### src/rtl/time_set_ctrl.sv
// Mode/setting controller for the HH:MM:SS clock: walks RUN and the three set modes,
// turns the increment button into single or auto-repeat pulses, and drives digit blinking.
module time_set_ctrl #(
    parameter int REPEAT_DELAY = 50_000_000,
    parameter int REPEAT_RATE  = 10_000_000,
    parameter int BLINK_HALF   = 25_000_000,
    parameter int TIMEOUT      = 500_000_000
) (
    input  logic       clk,
    input  logic       reset,
    input  logic       btn_mode,
    input  logic       btn_inc,
    output logic       run_en,
    output logic [1:0] mode,
    output logic       inc_h,
    output logic       inc_m,
    output logic       inc_s,
    output logic       blank_h,
    output logic       blank_m,
    output logic       blank_s
);

    localparam int HW = $clog2(REPEAT_DELAY + 1);
    localparam int RW = $clog2(REPEAT_RATE + 1);
    localparam int BW = $clog2(BLINK_HALF + 1);
    localparam int IW = $clog2(TIMEOUT + 1);

    typedef enum logic [1:0] {
        RUN   = 2'b00,
        SET_H = 2'b01,
        SET_M = 2'b10,
        SET_S = 2'b11
    } mode_t;

    mode_t         mode_q, mode_d;
    logic          btn_mode_q, btn_inc_q;
    logic          hold_active_q, hold_active_d;
    logic [HW-1:0] hold_q, hold_d;
    logic [RW-1:0] rate_q, rate_d;
    logic [IW-1:0] idle_q, idle_d;
    logic [BW-1:0] blink_q, blink_d;
    logic          phase_q, phase_d;
    logic          run_en_q, run_en_d;
    logic          inc_h_q, inc_h_d, inc_m_q, inc_m_d, inc_s_q, inc_s_d;
    logic          blank_h_q, blank_h_d, blank_m_q, blank_m_d, blank_s_q, blank_s_d;

    logic edge_mode, edge_inc, in_set, timeout_hit, rep_fire, inc_req;

    always_comb begin
        edge_mode   = btn_mode & ~btn_mode_q;
        edge_inc    = btn_inc & ~btn_inc_q;
        in_set      = (mode_q != RUN);
        timeout_hit = in_set && (idle_q == IW'(TIMEOUT));

        mode_d = mode_q;
        if (edge_mode) begin
            mode_d = mode_t'(mode_q + 2'd1);
        end else if (timeout_hit) begin
            mode_d = RUN;
        end

        // Hold counter only runs after a fresh rising edge seen in a set mode;
        // a mode press or timeout parks it until the next such edge.
        rep_fire      = 1'b0;
        hold_active_d = hold_active_q;
        hold_d        = hold_q;
        rate_d        = rate_q;
        if (!btn_inc || edge_mode || timeout_hit || !in_set) begin
            hold_active_d = 1'b0;
            hold_d        = '0;
            rate_d        = '0;
        end else if (edge_inc) begin
            hold_active_d = 1'b1;
            hold_d        = HW'(1);
            rate_d        = '0;
        end else if (hold_active_q) begin
            if (hold_q != HW'(REPEAT_DELAY)) begin
                hold_d = hold_q + HW'(1);
            end else if (rate_q == '0 || rate_q == RW'(REPEAT_RATE)) begin
                rep_fire = 1'b1;
                rate_d   = RW'(1);
            end else begin
                rate_d = rate_q + RW'(1);
            end
        end

        inc_req = in_set && !edge_mode && !timeout_hit && (edge_inc || rep_fire);
        inc_h_d = inc_req && (mode_q == SET_H);
        inc_m_d = inc_req && (mode_q == SET_M);
        inc_s_d = inc_req && (mode_q == SET_S);

        idle_d = idle_q;
        if (!in_set || edge_mode || edge_inc || btn_inc || timeout_hit) begin
            idle_d = '0;
        end else if (idle_q != IW'(TIMEOUT)) begin
            idle_d = idle_q + IW'(1);
        end

        // Restarting the phase on a mode change shows the newly selected field first.
        blink_d = blink_q + BW'(1);
        phase_d = phase_q;
        if (mode_d != mode_q) begin
            blink_d = '0;
            phase_d = 1'b0;
        end else if (blink_q == BW'(BLINK_HALF - 1)) begin
            blink_d = '0;
            phase_d = ~phase_q;
        end

        run_en_d  = (mode_d == RUN);
        blank_h_d = phase_d && (mode_d == SET_H);
        blank_m_d = phase_d && (mode_d == SET_M);
        blank_s_d = phase_d && (mode_d == SET_S);
    end

    always_ff @(posedge clk or posedge reset) begin
        if (reset) begin
            mode_q        <= RUN;
            btn_mode_q    <= 1'b0;
            btn_inc_q     <= 1'b0;
            hold_active_q <= 1'b0;
            hold_q        <= '0;
            rate_q        <= '0;
            idle_q        <= '0;
            blink_q       <= '0;
            phase_q       <= 1'b0;
            run_en_q      <= 1'b1;
            inc_h_q       <= 1'b0;
            inc_m_q       <= 1'b0;
            inc_s_q       <= 1'b0;
            blank_h_q     <= 1'b0;
            blank_m_q     <= 1'b0;
            blank_s_q     <= 1'b0;
        end else begin
            mode_q        <= mode_d;
            btn_mode_q    <= btn_mode;
            btn_inc_q     <= btn_inc;
            hold_active_q <= hold_active_d;
            hold_q        <= hold_d;
            rate_q        <= rate_d;
            idle_q        <= idle_d;
            blink_q       <= blink_d;
            phase_q       <= phase_d;
            run_en_q      <= run_en_d;
            inc_h_q       <= inc_h_d;
            inc_m_q       <= inc_m_d;
            inc_s_q       <= inc_s_d;
            blank_h_q     <= blank_h_d;
            blank_m_q     <= blank_m_d;
            blank_s_q     <= blank_s_d;
        end
    end

    assign mode    = mode_q;
    assign run_en  = run_en_q;
    assign inc_h   = inc_h_q;
    assign inc_m   = inc_m_q;
    assign inc_s   = inc_s_q;
    assign blank_h = blank_h_q;
    assign blank_m = blank_m_q;
    assign blank_s = blank_s_q;

endmodule

### config.mk
export PLATFORM = ihp-sg13g2
export DESIGN_NAME = time_set_ctrl
export DESIGN_NICKNAME = d
export VERILOG_FILES = /design/src/rtl/time_set_ctrl.sv
export SDC_FILE = /design/constraint.sdc
export NUM_CORES = 1
export LEC_CHECK = 0
export ABC_AREA = 1
export BUFFER_PORTS_ARGS = -buffer_cell sg13g2_buf_2
export CORE_MARGIN = 22
export CORE_UTILIZATION = 55
export CTS_CLUSTER_SIZE = 8
export DETAILED_ROUTE_END_ITERATION = 8
export GPL_TIMING_DRIVEN = 0
export PLACE_DENSITY = 0.85
export SLEW_MARGIN = 20
export SYNTH_ARGS = -nofsm -noshare
export SYNTH_HDL_FRONTEND = slang
export SYNTH_SLANG_ARGS = --single-unit
### constraint.sdc
create_clock -name clk -period 4.5 [get_ports clk]
set_input_delay 0.675 -clock clk [delete_from_list [all_inputs] [get_ports clk]]
set_output_delay 0.675 -clock clk [all_outputs]
set_load 0.1 [all_outputs]
**Yosys cells after proc, flatten, opt, wreduce, memory -nomap -nowiden**

Index checks and enable logic that the tools add are counted.

- Add/sub/neg operators: 5
- Equality and inequality tests: 13
- Multiplexer cells: 24
- Bitwise logic cells: 5
- Reductions and logical operators: 32

Operator list:

| kind | count |
|---|---|
| $mux 24 | 5 |
| $mux 26 | 4 |
| $mux 29 | 2 |
| $mux 25 | 2 |
| $add 29x1->29 const B | 1 |
| $eq 29x29->1 const B | 1 |
| $ne 29x29->1 const B | 1 |
| $add 26x1->26 const B | 1 |
| $ne 26x26->1 const B | 1 |
| $add 25x1->25 const B | 1 |
| $eq 25x25->1 const B | 1 |
| $add 24x1->24 const B | 1 |
| $eq 24x24->1 const B | 1 |
| $logic_not 24->1 | 1 |
| $logic_and 1x1->1 | 10 |
| $logic_or 1x1->1 | 9 |
| $mux 1 | 9 |
| $eq 2x2->1 const B | 4 |
| $reduce_bool 2->1 | 3 |
| $reduce_bool 3->1 | 2 |
| $eq 2x1->1 const B | 2 |
| $logic_not 1->1 | 4 |
| $mux 2 | 2 |
| $reduce_and 2->1 | 2 |
| 6 further kinds | 9 |

- Register bits: 117
- Input port bits: 4
- Output and inout port bits: 9
- Logic and storage cells: 95

**Logic depth before layout (Yosys ltp)**

Gate-level depths: netlist of the first run.

- Word-level depth: 10
- Gate-level depth with buffers: 20
- Mapped depth without buffers: 20

**Worst setup path after synthesis of the first run**

OpenSTA, ideal clock, no wires.

- Path type: flip-flop to flip-flop
- Start: register mode_q[0] (netlist: mode[0])
- End: register rate_q[12]
- Library setup time: 0.138 ns
- Data arrival time: 1.723 ns
- Required time: 4.362 ns
- Path slack: 2.639 ns
- Cell stages (with the launch flop): 15
- Buffers on the path: 0
- Clock period less this slack: 1.861 ns
- Cell sequence: dfrbpq_1 -> nor2_1 -> nor4_1 -> nand3_1 -> nor4_1 -> nor2_1 -> nand2b_1 -> nor2_1 -> inv_1 -> nor2_1 -> inv_1 -> nor2_1 -> inv_1 -> nand3_1 -> a221oi_1

- Longest elaborated chain between the ends: 6
- Elaborated cells on any way between the ends: 9
- Those cells by class: eq/ne (1); mux (1); reduce/logical (7)

RTL lines:

| what | line | source |
|---|---|---|
| from (decl) | 35 | `mode_t mode_q, mode_d;` |
| from (signal assigned) | 135 | `mode_q <= mode_d;` |
| $reduce_bool 2->1 * | 52 | `in_set = (mode_q != RUN);` |
| $logic_and 1x1->1 | 53 | `timeout_hit = in_set && (idle_q == IW'(TIMEOUT));` |
| $logic_or 1x1->1 | 68 | `if (!btn_inc \|\| edge_mode \|\| timeout_hit \|\| !in_set) begin` |
| $logic_or 1x1->1 * | 68 |  |
| $ne 3x3->1 (no line) / $reduce_bool 3->1 (equally long branches) | -- |  |
| $reduce_and 2->1 (no line) | -- |  |
| to (signal assigned) | 140 | `rate_q <= rate_d;` |
| to (decl) | 39 | `logic [RW-1:0] rate_q, rate_d;` |

Mark *: on every way between the ends. The rest lies on a longest branch, timed or not.
A chain may end at the register's enable or synchronous reset.

**Worst setup path after layout of the first run**

- Start: register mode_q[1] (netlist: mode[1])
- End: register rate_q[12]

Same word-level chain as after synthesis.

==> impl_metrics.ini, run 1 <==
[cells_and_area]
finalNetCount = 767
layout-drive-gt1-share_pct = 12.56
flow.area_growth_from_synthesis_pct = 11.94
antenna-diode-count = 0

[yosys]
syn_inst = 671
synth_flop_cell = sg13g2_dfrbpq_1
synth_most_common_cell = sg13g2_dfrbpq_1
synth_top_cells_by_area = sg13g2_dfrbpq_1 (55%), sg13g2_nor3_1 (8.2%), sg13g2_nor2_1 (7.5%)
ys_ff_latch = 117
synth_top_cell_by_area = sg13g2_dfrbpq_1
synth.distinct_cells = 28
synth.cells.most_frequent = sg13g2_dfrbpq_1 (117), sg13g2_inv_1 (110), sg13g2_nor2_1 (107)
synth-seq-area-share_pct = 55.39
proportion_of_netlist_area_held_by_the_largest_area_contributor_pct = 55.39
syn_nets = 675
ys.warnings.count = 1
synthesis.area_per_instance_sq_um = 15.42
area_of_the_mapped_netlist_sq_um = 10350

[detailed_routing]
post_drt_antenna_nets = 0
route.vias.total = 4922
route.top_layer_used = Metal4
first_pass_iters = 5
remaining_drc_errors = 0
route.layer.metal2.wl_microns = 9584
routed-wl-metal4_microns = 719
routedWlPerCell_microns = 22.63
drtIter0Drc = 238
postRouteWirelength_microns = 17470
vias_per_cell = 6.376
wl_metal3_microns = 7163

[job]
cap_violations = 0

[clock_tree]
cts_resized = 0
tritoncts_clock_tree = built
max-clock-path-buffers = 3
cts.repair_timing.setup_buffer_count = 0
max_h_tree_level = 5
cts_root_buffer_type = sg13g2_buf_4
clk_transition_reported_paths_ns = 0.04
cts-buffers-inserted = 49
cts_hold_buf = 0
clkSinkCount = 117
insertion_delay_ns = 0.43

[global_route]
grt_first_pass_wirelength_microns = 28720
gr-usage-all-layers_pct = 7.237
first_global_vias = 4768
initial_antenna_violation_count = 0
largest_net_degree_at_the_start_of_global_routing = 17
grt_overflow = 0

[timing]
max_freq_mhz = 478.5
fin_crit_sh_pct = 46.44
timing.final.max_slew_violations = 0
worst_skew_ns = 0.01125
number_of_max_fanout_violations_in_the_final_report = 1
grt_setup_unrepaired = no
worst_slew_slack_as_a_fraction_of_its_limit_pct = 84.97
finalSetupViolations = 0
fin_crit_period_ns = 2.090
timing.setup.tns_ns = 0
worstMarginPinSlew_ns = 0.3770
timing.final.hold_violations = 0

[power_and_ir_drop]
vdd_ir_max_mv = 2.582
finalPower_mw = 2.416
leakage_nw = 500.3
power_density_normalized_to_cell_area_nw_per_um2 = 208.6

[hold_path]
hold_path.class = reg -> reg

[place]
number_of_input_and_output_port_buffers_inserted = 12
dpl.hpwl_microns = 12650
gp_congestion = 0.4708

[setup_path]
required_ns = 4.79
cpLargestDelayFamily = simple AND/OR/NAND/NOR gates
worstPathMaxFanout = 7
cp_slowest_stage_delay_ns = 0.25
critPathKind = reg -> reg
critical_path.slowest_cell = sg13g2_nor2_1
end_kind = flip-flop
crit_chain = nor2_1, nor4_1, nand3_1, nor4_1, nor2_1, nand2b_1, nor2_1, inv_1, nor2_1, inv_1, nor2_1, inv_1, a221oi_1
arrival_ns = 2.37
critical_path.startpoint_type = flip-flop
worst-path-buf-inv = 3
critical_path.most_common_cell = sg13g2_nor2_1

[floorplanning]
core_area_sq_um = 18620
dieHeight_microns = 181.2
design.portCount = 13
taps = 0
initial_core_util_pct = 55.58
fp.dieW_microns = 181.2
die-area_sq_um = 32820
fp-row-count = 36

[run_status]
run_status = complete, but fails checks
failing_checks = fanout limit
==> worst paths after layout <==
check	start	endpoint	slack, ns	cells after the start
hold / removal	blink_q[0]	blink_q[0]	0.28	1
setup reg to reg	mode[1]	rate_q[12]	2.41	13
max in group asynchronous	reset	idle_q[13]	3.12	6
min in group asynchronous	reset	rate_q[23]	0.67	3
hold reg to reg	blink_q[0]	blink_q[0]	0.28	1
setup / recovery	mode[1]	rate_q[12]	2.41	13
==> layout by cell type (no fill, tap or decap) <==
cell type          n
sg13g2_inv_1     121
sg13g2_dfrbpq_1  117
sg13g2_nor2_1    107
sg13g2_nor3_1     94
sg13g2_nand2_1    42
sg13g2_buf_1      37
sg13g2_buf_4      33
sg13g2_nand3_1    23
sg13g2_a21oi_1    23
sg13g2_o21ai_1    23
sg13g2_nor4_1     19
sg13g2_nand4_1    19
sg13g2_nor2b_1    19
sg13g2_buf_8      17
sg13g2_nand2_2    16
sg13g2_buf_2      12
sg13g2_and3_1      8
sg13g2_nand2b_1    7
sg13g2_nor2_2      7
sg13g2_nor3_2      6
sg13g2_and2_1      5
sg13g2_nor2b_2     5
sg13g2_nand3b_1    3
sg13g2_a221oi_1    2
sg13g2_xor2_1      2
sg13g2_or4_1       1
sg13g2_or2_1       1
sg13g2_a22oi_1     1
sg13g2_nor4_2      1
sg13g2_xnor2_1     1
==> registers in the layout (all words and copies together), names as in the netlist, 2 cells and up <==
signal,flops
blink_q,25
mode,2
rate_q,24
idle_q,29
hold_q,26
==> kinds of logic (layout without fill, tap and decap cells) <==
logic type / count (synthesis) / after routing / share of synthesized area [%]
AOI/OAI and AO/OA: 49 / 49 / 4.418
buffers and inverters: 119 / 220 / 6.576
and+or+nand+nor: 383 / 383 / 33.19
xor gates and xnor gates: 3 / 3 / 0.4208
DFF: 117 / 117 / 55.39
==> final cells by class <==
type	count	area (sq um)
Timing Repair Buffer	41	319.3
Clock buffer	49	856.4
Inverter	110	598.8
Sequential cell	117	5732
Clock inverter	11	59.88
Fill cell	917	7033
Buffer	9	81.65
Multi-Input combinational cell	435	3935
==> through the flow <==
step / worst slack [ns] / util, % / hold slack (ns) / cell area, sq um / instances
floorplan: 1.612 / - / 0.2579 / 10350 / 671
global route: 2.177 / 62.22 / 0.2978 / 11580 / 772
detailed placement: 2.087 / 57.30 / 0.2749 / 10670 / 712
global placement: 0.8963 / 56.17 / 0.2705 / 10460 / 683
CTS: 2.406 / 62.22 / 0.2862 / 11580 / 772
finish: 2.410 / 62.22 / 0.2832 / 11580 / 772
==> power by group <==
part	switching [mW]	internal (mW)
Combinational	0.0865	0.0297
Sequential	0.0114	1.43
Clock	0.323	0.534
Total	0.421	1.99
==> routing by layer <==
metal	global-route usage, %	up-vias
Metal1	-	2501
Metal2	19.47	2275
Metal3	10.55	146
Metal4	0	0
Metal5	0	-
Power figures use the tool's default switching activity.
==> run 2: changes to the inputs <==
--- a/config.mk
+++ b/config.mk
@@ -12,7 +12,7 @@
 export CTS_CLUSTER_SIZE = 8
 export DETAILED_ROUTE_END_ITERATION = 8
 export GPL_TIMING_DRIVEN = 0
-export PLACE_DENSITY = 0.85
+export PLACE_DENSITY = 0.88
 export SLEW_MARGIN = 20
 export SYNTH_ARGS = -nofsm -noshare
 export SYNTH_HDL_FRONTEND = slang
==> constraint.sdc (replaced) <==
create_clock -name clk -period 1.7 [get_ports clk]
set_input_delay 0.255 -clock clk [delete_from_list [all_inputs] [get_ports clk]]
set_output_delay 0.255 -clock clk [all_outputs]
set_load 0.1 [all_outputs]
==> impl_metrics.ini, run 2 (same netlist as run 1, synthesis figures left out) <==
[power_and_ir_drop]
clock_power_share_pct = 36.2
switchingPower_mw = 1.300
finalPower_mw = 6.616
pwr-share-comb_pct = 6.0
power.share.sequential_pct = 57.8
vdd_ir_max_mv = 4.634
cellInternalPower_mw = 5.315
power_density_normalized_to_cell_area_nw_per_um2 = 502.3
swShare_pct = 19.65
leakage_nw = 444.6

[setup_path]
worstPathMaxFanout = 3
arrival_ns = 2.32
critical_path.most_common_cell = sg13g2_nand2_2
critical_path.slowest_cell = sg13g2_dfrbpq_2
cp_slowest_stage_delay_ns = 0.20
end_kind = flip-flop
critPathKind = reg -> reg
crit_chain = nand2_2, nor2b_2, nand2_2, nor2b_2, nand2_2, nor2_2, nand2_2, nor2b_2, nand2_2, nor2b_2, nand2_2, nor2_2, nand2_2, nor3_2, nand2_2, nor2_2, buf_2, nand2_2, nor2b_2, buf_1, nor3_1
critical_path.startpoint_type = flip-flop
required_ns = 2.00

[place]
dpl.hpwl_microns = 12330
gp_congestion = 0.4742
placed_cells_incl_taps = 711
number_of_input_and_output_port_buffers_inserted = 12

[floorplanning]
fp-row-count = 36
initial_core_util_pct = 55.58
core_area_sq_um = 18620
design.portCount = 13
fp.dieW_microns = 181.2
dieHeight_microns = 181.2
die-area_sq_um = 32820
taps = 0

[detailed_routing]
postRouteWirelength_microns = 27370
route.layer.metal2.wl_microns = 12930
routedWlPerCell_microns = 29.94
post_drt_antenna_nets = 0
route.vias.total = 6414
drtIter0Drc = 541
routed-wl-metal4_microns = 5082
wl_metal3_microns = 9312
vias_per_cell = 7.018
remaining_drc_errors = 0
first_pass_iters = 5

[clock_tree]
clk_transition_reported_paths_ns = 0.04
max-clock-path-buffers = 3
cts-buffers-inserted = 49
max_h_tree_level = 5
clkSinkCount = 117
cts_root_buffer_type = sg13g2_buf_4
insertion_delay_ns = 0.44
tritoncts_clock_tree = built

[timing]
timing.final.hold_violations = 0
fin_crit_period_ns = 2.026
finalSetupViolations = 39
worst_slew_slack_as_a_fraction_of_its_limit_pct = 88.86
worstMarginPinSlew_ns = 0.2794
grt_setup_unrepaired = yes
timing.final.max_slew_violations = 0
max_freq_mhz = 493.5
fin_crit_sh_pct = 119.2
final.setup.worst_slack_ns = -0.3264
worst_hold_slack_ns = 0.2981
worst_skew_ns = 0.01641
number_of_max_fanout_violations_in_the_final_report = 1

[cells_and_area]
final_common_cell = sg13g2_buf_1
antenna-diode-count = 0
layout.core_utilization_pct = 70.75
finalNetCount = 909
max_flop_register = idle_q
layout-drive-gt1-share_pct = 24.73
layout_common_cells = sg13g2_buf_1 (162), sg13g2_inv_1 (105), sg13g2_dfrbpq_1 (96)
largest_register_ffs = 29
flow.area_growth_from_synthesis_pct = 27.28
top_regs = idle_q x29, hold_q x26, blink_q x25
stdcell_count = 914
nFillCells = 689

[run_status]
failing_checks = fanout limit, setup timing
run_status = complete, but fails checks

[global_route]
gr-usage-all-layers_pct = 9.613
grt_first_pass_wirelength_microns = 37070
largest_net_degree_at_the_start_of_global_routing = 17
initial_antenna_violation_count = 0
grt_overflow = 0
first_global_vias = 5591

[hold_path]
hold_path.class = in -> reg

[job]
cap_violations = 0
-- run 2: power groups by stage --
stage,Clock (mW),Sequential (mW),Combinational (mW)
after floorplan,0,3.91,0.164
after global placement,0,3.86,0.278
after detailed placement,0,3.86,0.308
after CTS,2.28,3.82,0.329
after global routing,2.50,3.82,0.419
final,2.39,3.82,0.398
-- run 2: through the flow --
step	TNS, ns	worst slack (ns)	area [sq um]
floorplan	0	0.009774	10350
global placement	-21.39	-0.2144	10460
detailed placement	-12.12	-0.3322	10670
CTS	-1.135	-0.1443	12600
global route	-9.097	-0.4089	13170
finish	-4.687	-0.3264	13170
-- run 2: layout make-up --
| cell class | instances | area [sq um] | share of cell area [%] |
|---|---|---|---|
| Sequential cell | 117 | 5770 | 43.81 |
| Clock buffer | 49 | 856.4 | 6.502 |
| Clock inverter | 11 | 59.88 | 0.4546 |
| Inverter | 110 | 645.9 | 4.904 |
| Timing Repair Buffer | 184 | 1413 | 10.73 |
| Multi-Input combinational cell | 435 | 4365 | 33.15 |
| Buffer | 8 | 59.88 | 0.4546 |
-- run 2: critical path, delay by kind of cell (launching register included) --
kind / cells / cell delay [ns]
and+or+nand+nor: 19 / 1.52
buffers and inverters: 2 / 0.18
DFF: 1 / 0.20
-- run 2: repair_timing --
item | in CTS | in global routing
setup endpoints to repair | 74 | 81
hold buffers | 2 | 0
hold endpoints to repair | 2 | 0
pin swaps | 34 | 73
gates resized for setup | 48 | 84
setup buffers | 112 | 74
-- run 2: final timing paths --
path	start	to	slack, ns	depth (start not counted)
max	blink_q[1]	blink_q[19]	-0.33	21
min	btn_mode	btn_mode_q	0.30	2
max reg2reg	blink_q[1]	blink_q[19]	-0.33	21
min reg2reg	rate_q[15]	rate_q[15]	0.31	2
max in group asynchronous	reset	idle_q[7]	0.70	6
min in group asynchronous	reset	rate_q[9]	0.33	4
-- run 2: routing by layer --
metal   vias up  share of wire (%)  global-route usage, %
Metal1     2789                  -                      -
Metal4        7                 19                  1.189
Metal5        -               0.16                      0
Metal2     2965                 47                  27.20
Metal3      653                 34                  12.08
==> run 3: changes to the inputs <==
--- a/config.mk
+++ b/config.mk
@@ -5,14 +5,14 @@
 export SDC_FILE = /design/constraint.sdc
 export NUM_CORES = 1
 export LEC_CHECK = 0
-export ABC_AREA = 1
+export ABC_AREA = 0
 export BUFFER_PORTS_ARGS = -buffer_cell sg13g2_buf_2
 export CORE_MARGIN = 22
 export CORE_UTILIZATION = 55
 export CTS_CLUSTER_SIZE = 8
 export DETAILED_ROUTE_END_ITERATION = 8
 export GPL_TIMING_DRIVEN = 0
-export PLACE_DENSITY = 0.88
+export PLACE_DENSITY = 0.87
 export SLEW_MARGIN = 20
 export SYNTH_ARGS = -nofsm -noshare
 export SYNTH_HDL_FRONTEND = slang
==> impl_metrics.ini, run 3 <==
[clock_tree]
max-clock-path-buffers = 3
tritoncts_clock_tree = built
insertion_delay_ns = 0.36
cts_root_buffer_type = sg13g2_buf_8
clkSinkCount = 117
cts-buffers-inserted = 49
clk_transition_reported_paths_ns = 0.02
max_h_tree_level = 5

[cells_and_area]
max_flop_register = idle_q
final_common_cell = sg13g2_nor2_1
layout_common_cells = sg13g2_nor2_1 (120), sg13g2_dfrbpq_1 (115), sg13g2_buf_1 (55)
antenna-diode-count = 0
flow.area_growth_from_synthesis_pct = 19.99
top_regs = idle_q x29, hold_q x26, blink_q x25
layout-drive-gt1-share_pct = 14.73
largest_register_ffs = 29
nFillCells = 786
ff_latch_area_sq_um = 5735
finalNetCount = 741
multi_input_comb_area_sq_um = 4527

[power_and_ir_drop]
power_density_normalized_to_cell_area_nw_per_um2 = 627.8
clock_power_share_pct = 48.0
vdd_ir_max_mv = 8.411
finalPower_mw = 8.130
leakage_nw = 485.2
switchingPower_mw = 1.373
pwr-share-comb_pct = 4.5
power.share.sequential_pct = 47.5
swShare_pct = 16.89
cellInternalPower_mw = 6.757

[timing]
timing.final.max_slew_violations = 0
worstMarginPinSlew_ns = 0.5618
max_freq_mhz = 602.7
finalSetupViolations = 0
fin_crit_sh_pct = 97.59
number_of_max_fanout_violations_in_the_final_report = 1
fin_crit_period_ns = 1.659
grt_setup_unrepaired = yes
final.setup.worst_slack_ns = 0.04089
timing.final.hold_violations = 0
worst_skew_ns = 0.006598
worst_slew_slack_as_a_fraction_of_its_limit_pct = 77.60

[setup_path]
critPathKind = reg -> reg
critical_path.startpoint_type = flip-flop
critical_path.slowest_cell = sg13g2_nand4_1
crit_chain = buf_8, nor4_1, nand4_1, nor2_2, buf_2, buf_1, a21oi_1, o21ai_1, a21oi_1
worst-path-buf-inv = 3
required_ns = 1.93
arrival_ns = 1.89
cp_slowest_stage_delay_ns = 0.26
critical_path.most_common_cell = sg13g2_a21oi_1
end_kind = flip-flop
worstPathMaxFanout = 8
cpLargestDelayFamily = simple AND/OR/NAND/NOR gates

[global_route]
grt_overflow = 0
first_global_vias = 4921
largest_net_degree_at_the_start_of_global_routing = 17
initial_antenna_violation_count = 0
gr-usage-all-layers_pct = 7.947
grt_first_pass_wirelength_microns = 31640

[detailed_routing]
post_drt_antenna_nets = 0
postRouteWirelength_microns = 19640
route.vias.total = 5031
first_pass_iters = 4
vias_per_cell = 6.735
remaining_drc_errors = 0
routedWlPerCell_microns = 26.29
drtIter0Drc = 423

[yosys]
synthesis.area_per_instance_sq_um = 17.24
ys_ff_latch = 117
area_of_the_mapped_netlist_sq_um = 10790
synth_flop_cell = sg13g2_dfrbpq_1
yosys.area_share.xor_xnor_pct = 12.64
ys.warnings.count = 1
proportion_of_netlist_area_held_by_the_largest_area_contributor_pct = 53.10
synth.distinct_cells = 29
syn_nets = 630
synth_most_common_cell = sg13g2_nor2_1
syn_inst = 626
synth_comb_area_leader = simple AND/OR/NAND/NOR gates
synth.cells.most_frequent = sg13g2_nor2_1 (121), sg13g2_dfrbpq_1 (117), sg13g2_xor2_1 (53)
synth_compound_area_share_pct = 2.604
synth_top_cell_by_area = sg13g2_dfrbpq_1
synth_top_cells_by_area = sg13g2_dfrbpq_1 (53%), sg13g2_nor2_1 (8.1%), sg13g2_xor2_1 (7.1%)
share_of_synthesized_area_spent_on_multiplexers_pct = 0
synth-seq-area-share_pct = 53.10
yosys.area_share.simple_pct = 26.36

[floorplanning]
initial_core_util_pct = 56.79
fp-row-count = 36
die-area_sq_um = 33890
dieHeight_microns = 184.1
core_area_sq_um = 19010
taps = 0
fp.dieW_microns = 184.1
design.portCount = 13

[run_status]
run_status = complete, but fails checks
failing_checks = fanout limit

[place]
placement.setup.worst_slack_ns = -0.2444
dpl.hpwl_microns = 12600
gp_congestion = 0.4765
number_of_input_and_output_port_buffers_inserted = 12

[hold_path]
hold_path.class = in -> reg

[job]
cap_violations = 0
## run 3: cell count changes after synthesis, sizes merged, moves of 10 or more
cell,change
o21ai,-14
and4,+10
xor2,+51
inv,-84
buf,+33
nor3,-84
nand4,+17
xnor2,+40
nand3,+11
nor2b,-20
nand2,-21
## run 3: power by group through the flow
stage	Combinational, mW	Sequential, mW	Clock (mW)
2_1_floorplan	0.199	3.93	0
3_3_place_gp	0.305	3.89	0
3_5_place_dp	0.334	3.89	0
4_1_cts	0.347	3.86	3.92
5_1_grt	0.394	3.86	4.07
6_report	0.366	3.86	3.90
## run 3: final cells by class
type                       count  share of cell area, %
inverter                      26                  1.107
clock buffer                  50                  11.67
multi-input combinational    441                  34.95
sequential                   117                  44.28
timing repair buffer          63                  4.399
clock inverter                11                 0.4623
buffer                        39                  3.124
## run 3: worst reg2reg max path: stages (launching register included)
cell	delay [ns]
sg13g2_dfrbpq_1	0.18
sg13g2_buf_8	0.08
sg13g2_nor4_1	0.22
sg13g2_nand4_1	0.26
sg13g2_nor2_2	0.18
sg13g2_buf_2	0.14
sg13g2_buf_1	0.19
sg13g2_a21oi_1	0.09
sg13g2_o21ai_1	0.12
sg13g2_a21oi_1	0.08
## run 3: path summary, 6_finish.rpt
kind | start | endpoint | slack (ns) | cells past startpoint
max | rate_q[0] | rate_q[10] | 0.04 | 9
max in group asynchronous | reset | rate_q[2] | 0.46 | 7
min in group asynchronous | reset | hold_q[0] | 0.39 | 4
min | btn_inc | btn_inc_q | 0.02 | 1
max reg2reg | rate_q[0] | rate_q[10] | 0.04 | 9
min reg2reg | btn_inc_q | hold_active_q | 0.30 | 1
## run 3: kinds of logic after synthesis
family                    after synthesis
xor gates and xnor gates               94
AOI/OAI and AO/OA                      29
and+or+nand+nor                       318
DFF                                   117
buffers and inverters                  68
## run 3: routing by layer
metal | wire length, microns | up-vias | share of wire (%) | track usage, %
Metal1 | - | 2432 | - | -
Metal2 | 10930 | 2340 | 56 | 22.27
Metal3 | 7204 | 256 | 37 | 10.35
Metal4 | 1483 | 3 | 7.6 | 0.6939
Metal5 | 22 | - | 0.11 | 0
## run 3: timing repair
item	CTS	global route
resized for setup	6	23
endpoints found under the setup margin	81	70
pin swaps	1	6
hold buffers	1	0
setup buffers	5	9
gates cloned	0	0
hold endpoints to repair	1	0
## run 3: stage by stage
stage                     util [%]  setup TNS, ns  std cells  hold WS (ns)  cell area [sq um]
final                        68.14              0        747       0.02080              12950
after global routing         68.14        -0.4032        747      0.002775              12950
after CTS                    67.39              0        740      0.002697              12810
after detailed placement     58.75         -2.856        674        0.2977              11170
after global placement       57.38         -19.72        638        0.2873              10910
after floorplan                  -              0        626        0.2748              10800
